$ cat src/rtl/pll_lock_sequencer.sv
// pll_lock_sequencer: brings a PLL out of powerdown, waits for a stable
// synchronized lock, and then releases the PLL clock domain. Lock timeouts
// are retried up to a fixed budget, after which the block parks in FAULT.
//
// Ports:
//   Clock           free-running reference clock (not a PLL output)
//   Reset_N         asynchronous active-low reset
//   Enable          level request to bring the PLL up and keep it up
//   Restart_Req     single-cycle pulse: full power-cycle, clears FAULT
//   PLL_LOCK        raw asynchronous lock indication from the PLL
//   PLL_POWERDOWN_N PLL powerdown pin (0 = powered down)
//   Clk_Ready       PLL outputs valid and stable
//   Domain_Reset_N  reset for logic clocked by the PLL outputs
//   Lock_Lost       one-cycle pulse when lock drops while RUNNING
//   Fault           retry budget exhausted
//   Retry_Count     lock timeouts since the last RUNNING or Restart_Req
//   Lost_Count      lock-loss events, saturating at 255
//   State           current state encoding
module pll_lock_sequencer #(
    parameter int unsigned PD_HOLD      = 16,
    parameter int unsigned LOCK_TIMEOUT = 4096,
    parameter int unsigned STABLE_CNT   = 256,
    parameter int unsigned MAX_RETRY    = 3
) (
    input  logic       Clock,
    input  logic       Reset_N,
    input  logic       Enable,
    input  logic       Restart_Req,
    input  logic       PLL_LOCK,
    output logic       PLL_POWERDOWN_N,
    output logic       Clk_Ready,
    output logic       Domain_Reset_N,
    output logic       Lock_Lost,
    output logic       Fault,
    output logic [3:0] Retry_Count,
    output logic [7:0] Lost_Count,
    output logic [2:0] State
);

    localparam logic [2:0] S_IDLE  = 3'd0;
    localparam logic [2:0] S_PD    = 3'd1;
    localparam logic [2:0] S_WAIT  = 3'd2;
    localparam logic [2:0] S_STAB  = 3'd3;
    localparam logic [2:0] S_RUN   = 3'd4;
    localparam logic [2:0] S_FAULT = 3'd5;

    localparam int unsigned MAX_A   = (PD_HOLD > LOCK_TIMEOUT) ? PD_HOLD : LOCK_TIMEOUT;
    localparam int unsigned MAX_CYC = (MAX_A > STABLE_CNT) ? MAX_A : STABLE_CNT;
    localparam int unsigned CNT_W   = (MAX_CYC > 1) ? $clog2(MAX_CYC) : 1;

    logic [1:0]       sync_q;
    logic             lock_s;
    logic [2:0]       state;
    logic [2:0]       state_nxt;
    logic [CNT_W-1:0] cnt;
    logic [CNT_W-1:0] cnt_nxt;
    logic [3:0]       retry_nxt;
    logic             lost_evt;

    assign lock_s = sync_q[1];
    assign State  = state;

    // Two-flop synchronizer for the asynchronous lock input
    always_ff @(posedge Clock or negedge Reset_N) begin
        if (!Reset_N) sync_q <= 2'b00;
        else          sync_q <= {sync_q[0], PLL_LOCK};
    end

    // State register
    always_ff @(posedge Clock or negedge Reset_N) begin
        if (!Reset_N) state <= S_IDLE;
        else          state <= state_nxt;
    end

    // Next-state, counter and retry logic
    always_comb begin
        state_nxt = state;
        cnt_nxt   = cnt + CNT_W'(1);
        retry_nxt = Retry_Count;
        lost_evt  = 1'b0;

        if (!Enable) begin
            state_nxt = S_IDLE;
        end else if (Restart_Req) begin
            state_nxt = S_PD;
            retry_nxt = 4'd0;
        end else begin
            case (state)
                S_IDLE: state_nxt = S_PD;
                S_PD: begin
                    if (cnt == CNT_W'(PD_HOLD - 1)) state_nxt = S_WAIT;
                end
                S_WAIT: begin
                    if (lock_s) begin
                        state_nxt = S_STAB;
                    end else if (cnt == CNT_W'(LOCK_TIMEOUT - 1)) begin
                        // Clamp so a count left over from an earlier FAULT cannot overrun the budget
                        if (Retry_Count >= 4'(MAX_RETRY - 1)) begin
                            retry_nxt = 4'(MAX_RETRY);
                            state_nxt = S_FAULT;
                        end else begin
                            retry_nxt = Retry_Count + 4'd1;
                            state_nxt = S_PD;
                        end
                    end
                end
                S_STAB: begin
                    if (!lock_s) begin
                        state_nxt = S_WAIT;
                    end else if (cnt == CNT_W'(STABLE_CNT - 1)) begin
                        state_nxt = S_RUN;
                        retry_nxt = 4'd0;
                    end
                end
                S_RUN: begin
                    if (!lock_s) begin
                        lost_evt  = 1'b1;
                        state_nxt = S_PD;
                    end
                end
                S_FAULT: state_nxt = S_FAULT;
                default: state_nxt = S_IDLE;
            endcase
        end

        // A restart re-enters POWERDOWN from POWERDOWN, so it clears the count explicitly
        if ((state_nxt != state) || (Enable && Restart_Req)) cnt_nxt = '0;
    end

    // Counter, status and outputs; outputs follow the next state so they line up with State
    always_ff @(posedge Clock or negedge Reset_N) begin
        if (!Reset_N) begin
            cnt             <= '0;
            Retry_Count     <= 4'd0;
            Lost_Count      <= 8'd0;
            PLL_POWERDOWN_N <= 1'b0;
            Clk_Ready       <= 1'b0;
            Domain_Reset_N  <= 1'b0;
            Lock_Lost       <= 1'b0;
            Fault           <= 1'b0;
        end else begin
            cnt             <= cnt_nxt;
            Retry_Count     <= retry_nxt;
            PLL_POWERDOWN_N <= (state_nxt == S_WAIT) || (state_nxt == S_STAB) ||
                               (state_nxt == S_RUN);
            Clk_Ready       <= (state_nxt == S_RUN);
            Domain_Reset_N  <= (state_nxt == S_RUN);
            Lock_Lost       <= lost_evt;
            Fault           <= (state_nxt == S_FAULT);
            if (lost_evt && (Lost_Count != 8'hFF)) Lost_Count <= Lost_Count + 8'd1;
        end
    end

endmodule

$ cat config.mk
export PLATFORM = ihp-sg13g2
export DESIGN_NAME = pll_lock_sequencer
export DESIGN_NICKNAME = d
export VERILOG_FILES = /design/src/rtl/pll_lock_sequencer.sv
export SDC_FILE = /design/constraint.sdc
export NUM_CORES = 1
export LEC_CHECK = 0
export ABC_AREA = 1
export BUFFER_PORTS_ARGS = -buffer_cell sg13g2_buf_4
export CAP_MARGIN = 20
export CORE_AREA = 20 20 93 96
export DETAILED_ROUTE_END_ITERATION = 10
export DIE_AREA = 0 0 113 116
export HOLD_SLACK_MARGIN = 0.06
export PLACE_DENSITY = 0.81
export SLEW_MARGIN = 10
export SYNTH_ARGS = -nofsm -noshare
export SYNTH_HDL_FRONTEND = slang
export SYNTH_SLANG_ARGS = --single-unit
$ cat constraint.sdc
create_clock -name Clock -period 1.9 [get_ports Clock]
set_input_delay 0.19 -clock Clock [delete_from_list [all_inputs] [get_ports Clock]]
set_output_delay 0.19 -clock Clock [all_outputs]
set_load 0.005 [all_outputs]
==> metrics, run 1 <==
Final Hold Violating Endpoints=0; final setup skew=0.005619 ns; CTS sink count=31; top-count cell post-synth=dfrbpq_1; measured slew at the worst slew-check pin=0.2519 ns; final core occ=65.53%; Area Growth Syn to Fin=19.06%; H-tree levels=3; total negative slack=0 ns; Antenna diodes=0; Syn. warnings=1; drt pass-1 iters=4; total number of vias=1282; status=finished, final reports clean; fraction of layout cells with a size suffix above 1=26.05%; vias per cell=5.963; VDD IR max=4.549 mV; fin crit share=91.73%; Clk pwr share=24.9%; initial antenna violation count=0; first-pass GRT wire length=7495 um; Worst Path Required=1.99 ns; Core Box Area=5206 um2; DRC=0; worst relative slew slack=89.95%; Tapcell Cnt=0; Die W=113 um; max-slew violations=0; clock slew at the register clock pins of the worst setup and hold paths=0.04 ns; Crit Path Category=reg2reg; Final Critical Period=1.743 ns; sw power=0.1953 mW; number of top-level pins=25; number of port buffers=22; max-fanout violation count=0; total power=1.289 mW; Post-Synthesis Cells=171; Post-Route WL=4882 um; FMAX=573.7 MHz; Clock Tree Root=buf_4; CP Launch Type=flip-flop; setup violators final=0; LEAKAGE=132.7 nW; sum of net half-perimeters after detailed placement=3723 um; CP Capture Type=flip-flop; Setup Slack @ Placement=0.1403 ns; setup repair after global routing missed its margin=no; layout net count=221; Worst-Skew Late Latency=0.22 ns; CTS tree=built; Die ar.=13110 um2; crit path max fanout=4; Internal Power=1.094 mW; clock buffer count from CTS=9; worst setup margin=0.1571 ns; Gate power share=5.1%; Main synth FF type=dfrbpq_1; Commonest cells post-synth=dfrbpq_1, inv_1, nand2_1; Routed WL per cell=22.71 um; Die Span Y=116 um; Seq/Total Area, Yosys=53.01%; sw frac=15.14%; arrival time of the worst setup path=1.83 ns; initial DRC count=55; GP Congestion=0.4961; Max clock buf depth=2; initial core utilization=55.04%; largest net degree at the start of global routing=9; pwr dens=378.0 nW/um2; Max-Cap Viols=0; all-layer global routing usage=5.358%; ANT nets after route=0; post-synth top area cell=dfrbpq_1; Syn Area/Cell=16.75 um2; Row Count=19; Synth top area share=53.01%; Yosys reg bits=31; Mapped Area=2865 um2; Hold WS=0.1444 ns; vias in the first global route=1264; worst hold-check path type=in2reg; count of cell types in the netlist=23; largest cells by area after synthesis=dfrbpq_1, nor3_2, xnor2_1; sequential share of power=69.9%; Remaining Overflow, GRT=0
metrics by stage:
| step | std cells | instance area (um2) |
|---|---|---|
| 2_1_floorplan | 172 | 2872 |
| 3_3_place_gp | 201 | 3235 |
| 3_5_place_dp | 201 | 3235 |
| 4_1_cts | 212 | 3387 |
| 5_1_grt | 215 | 3411 |
| 6_report | 215 | 3411 |
critical path, cell delays in order, from the launching register on:
cell and delay (ns):
dfrbpq_1 0.22, nand2_2 0.08, nor3_2 0.09, nand4_1 0.18, nor2_2 0.13, buf_1 0.10, nand2_1 0.10, inv_1 0.06
a21oi_1 0.09, nor2_1 0.09, nand2_2 0.08, nand2_2 0.05, nand2_2 0.05, nand2_2 0.03, nand2_2 0.06, buf_1 0.13
nor3_2 0.08
cell families (layout without fill, tap and decap cells):
group	Yosys count	in the layout	share of synthesized area [%]
compound gates	16	16	5.066
xor+xnor	13	13	6.586
buf+inv	27	70	6.333
flops	31	31	53.01
other cells	1	2	0.2533
simple gates	83	83	28.75
metal layers:
layer,GRT usage [%],routed length (um),up-vias
Metal1,-,-,671
Metal3,8.501,2096,38
Metal5,0,0,-
Metal2,13.44,2635,573
Metal4,0,150,0
area by class of cell:
class	instances	area [um2]
fillers	257	1794
flip-flops and latches	31	1519
multi-input cells	112	1158
repair buffers	38	462.7
clock buffers	9	130.6
inverters	22	121.6
tie cells	2	14.52
clock inverters	1	5.443
registers in the layout (all words and copies together) (netlist names):
signal / flops
cnt: 12
Lost_Count: 8
State: 3
Retry_Count: 2
sync_q: 2
Domain_Reset_N: 1
Fault: 1
Lock_Lost: 1
PLL_POWERDOWN_N: 1
power groups by stage:
| stage | Combinational, mW | Sequential [mW] | Clock [mW] |
|---|---|---|---|
| detailed placement | 0.0640 | 0.911 | 0 |
| global route | 0.0732 | 0.902 | 0.362 |
| global placement | 0.0620 | 0.910 | 0 |
| finish | 0.0661 | 0.902 | 0.322 |
| CTS | 0.0662 | 0.901 | 0.334 |
| floorplan | 0.0334 | 0.909 | 0 |
layout by cell type (no fill, tap or decap), types with 3 or more instances in the layout:
master	count
nor2_1	10
nand4_1	4
nand2_1	14
dfrbpq_1	31
o21ai_1	9
inv_1	22
nor2b_1	4
nand2_2	9
xnor2_1	12
nor4_1	4
buf_4	31
nand2b_1	3
nor3_1	9
nand3_1	11
nor3_2	11
buf_1	13
a21oi_1	7
repair_timing:
item	in CTS	in global routing
gates resized for setup	0	1
hold buffers	1	0
setup buffers	0	3
setup endpoints to repair	0	9
hold endpoints to repair	1	0
worst paths after layout:
check / from / slack (ns) / cells after the start / end
max in group asynchronous: Reset_N / 1.21 / 3 / cnt[10]
worst min-delay path: Enable / 0.14 / 3 / State[0]
min in group asynchronous: Reset_N / 0.17 / 1 / cnt[11]
worst max register to register: cnt[0] / 0.16 / 16 / cnt[3]
worst max-delay path: cnt[0] / 0.16 / 16 / cnt[3]
worst min register to register: sync_q[0] / 0.20 / 0 / sync_q[1]
Note: power is estimated with default switching activity, not from simulation.
==> run 2: changes to the inputs <==
ABC_AREA = default   (was 1)
CORE_AREA = 20 20 94 97   (was 20 20 93 96)
DIE_AREA = 0 0 114 117   (was 0 0 113 116)
==> metrics, run 2 <==
total number of vias=1334 (+4.1%); Die ar.=13340 um2 (+1.8%); Tapcell Cnt=0 (unchanged); CP Capture Type=flip-flop; total negative slack=0 ns (unchanged); LEAKAGE=138.2 nW (+4.1%); final setup skew=0.004059 ns (-0.001559 ns); all-layer global routing usage=5.690% (+0.33 points); vias per cell=6.571 (+10%); ANT nets after route=0 (unchanged); pwr dens=371.4 nW/um2 (-1.8%); Clock Tree Root=buf_4; Internal Power=1.085 mW (-0.81%); sw frac=14.14% (-1.0 points); Core Box Area=5274 um2 (+1.3%); total power=1.264 mW (-2.0%); FMAX=611.4 MHz (+6.6%); sequential share of power=70.9% (+1.0 points); Routed WL per cell=25.24 um (+11%); clock slew at the register clock pins of the worst setup and hold paths=0.04 ns (about the same); crit path max fanout=7 (+3); number of top-level pins=25 (unchanged); Reg area=1519 um2 (unchanged); post-synth top area cell=dfrbpq_1; VDD IR max=3.820 mV (-16%); Clk pwr share=25.2% (+0.3 points); Die Span Y=117 um (+0.86%); Multi-input gate area=1288 um2 (+11%); count of cell types in the netlist=28 (+22%); Synth top area share=51.60% (-1.4 points); max-fanout violation count=0 (unchanged); Die W=114 um (+0.88%); status=finished, final reports clean; number of port buffers=22 (unchanged); Syn Area/Cell=17.62 um2 (+5.2%); vias in the first global route=1306 (+3.3%); initial antenna violation count=0 (unchanged); Gate power share=3.9% (-1.2 points); Mapped Area=2943 um2 (+2.7%); initial DRC count=191 (+250%); CTS sink count=31 (unchanged); setup repair after global routing missed its margin=no; clock buffer count from CTS=9 (unchanged); GP Congestion=0.4825 (-2.7%); layout net count=209 (-5.4%); most frequent cells in the layout=dfrbpq_1, buf_4, nand3_1, and3_1, xnor2_1; Hold WS=0.1512 ns (+0.006855 ns); Antenna diodes=0 (unchanged); Final Critical Period=1.636 ns (-0.1073 ns); Post-Synthesis Cells=167 (-2.3%); worst relative slew slack=84.03% (-5.9 points); Commonest cells post-synth=dfrbpq_1, nand3_1, and3_1; Crit Path Category=reg2reg; top-count cell post-synth=dfrbpq_1; Area Growth Syn to Fin=15.66%; Row Count=19 (unchanged); Post-CTS Setup Repair Bufs=0 (unchanged); drt pass-1 iters=4 (unchanged); DRC=0 (unchanged); filler cell count in the final layout=259 (+0.78%); measured slew at the worst slew-check pin=0.4005 ns (+0.1486 ns); CTS tree=built; Worst Path Required=2.00 ns (about the same); arrival time of the worst setup path=1.73 ns (-0.10 ns); sum of net half-perimeters after detailed placement=3870 um (+3.9%); CP Launch Type=flip-flop; largest net degree at the start of global routing=9 (unchanged); worst hold-check path type=in2reg; H-tree levels=3 (unchanged); Max-Cap Viols=0 (unchanged); max-slew violations=0 (unchanged); Final Hold Violating Endpoints=0 (unchanged); Main synth FF type=dfrbpq_1; initial core utilization=55.80% (+0.76 points); Max clock buf depth=2 (unchanged); Post-Route WL=5123 um (+4.9%); Seq/Total Area, Yosys=51.60% (-1.4 points); dpl cell area=3251 um2 (+0.50%); fraction of layout cells with a size suffix above 1=17.73% (-8.3 points); sw power=0.1788 mW (-8.4%); Yosys reg bits=31 (unchanged); largest cells by area after synthesis=dfrbpq_1, xnor2_1, and3_1; Finished Cell Area=3404 um2 (-0.21%); Largest Register=cnt; Non-Filler Instances=203 (-5.6%); Largest register FFs=12 (unchanged); first-pass GRT wire length=8179 um (+9.1%); fin crit share=86.09% (-5.6 points); cell total after placement=192 (-4.5%); Remaining Overflow, GRT=0 (unchanged); setup violators final=0 (unchanged); Worst-Skew Late Latency=0.22 ns (about the same); Syn. warnings=1 (unchanged)
-- run 2: per-layer routing --
metal	global-route usage [%]	wire length, um	vias to the layer above
Metal1	-	-	679
Metal4	0.1051	339	0
Metal2	14.37	2642	599
Metal3	8.851	2141	56
Metal5	0	0	-
-- run 2: kinds of logic after synthesis --
kind of cell              share of synthesized area, %
and+or+nand+nor                                  26.45
DFF                                              51.60
AOI/OAI and AO/OA                                9.432
xor gates and xnor gates                         7.892
buffers and inverters                            4.377
other                                           0.2466
-- run 2: final cells by class --
type / instances / area share [%]
multi-input cells: 120 / 37.85
repair buffers: 32 / 11.83
tie cells: 2 / 0.4264
flip-flops and latches: 31 / 44.62
clock buffers: 9 / 3.838
clock inverters: 1 / 0.1599
inverters: 8 / 1.279
-- run 2: critical path, stage by stage (launching register included) --
cell	delay, ns
dfrbpq_1	0.20
buf_1	0.13
nand2b_1	0.10
a221oi_1	0.24
a221oi_1	0.11
a221oi_1	0.38
buf_2	0.21
and3_1	0.14
-- run 2: timing repair --
item	CTS	global route
endpoints found under the hold margin	1	0
hold buffers	1	0
resized for setup	0	0
-- run 2: worst paths after layout --
check                           from  cells after the start  slack, ns         to
max                         State[2]                      7       0.26     cnt[1]
min                           Enable                      2       0.15   State[0]
max reg2reg                 State[2]                      7       0.26     cnt[1]
min reg2reg                sync_q[0]                      0       0.20  sync_q[1]
max in group asynchronous    Reset_N                      3       1.18     cnt[0]
min in group asynchronous    Reset_N                      1       0.18  sync_q[0]
-- run 2: power groups by stage --
stage	combinational, mW	sequential (mW)	clock, mW
finish	0.0488	0.897	0.318
CTS	0.0486	0.896	0.328
global placement	0.0446	0.905	0
floorplan	0.0270	0.905	0
detailed placement	0.0469	0.906	0
global route	0.0537	0.897	0.359
-- run 2: through the flow --
step / worst slack (ns) / utilization [%]
floorplan: 0.6681 / -
global placement: 0.4307 / 61.64
detailed placement: 0.3135 / 61.64
CTS: 0.3027 / 64.53
global route: 0.2013 / 64.53
finish: 0.2643 / 64.53
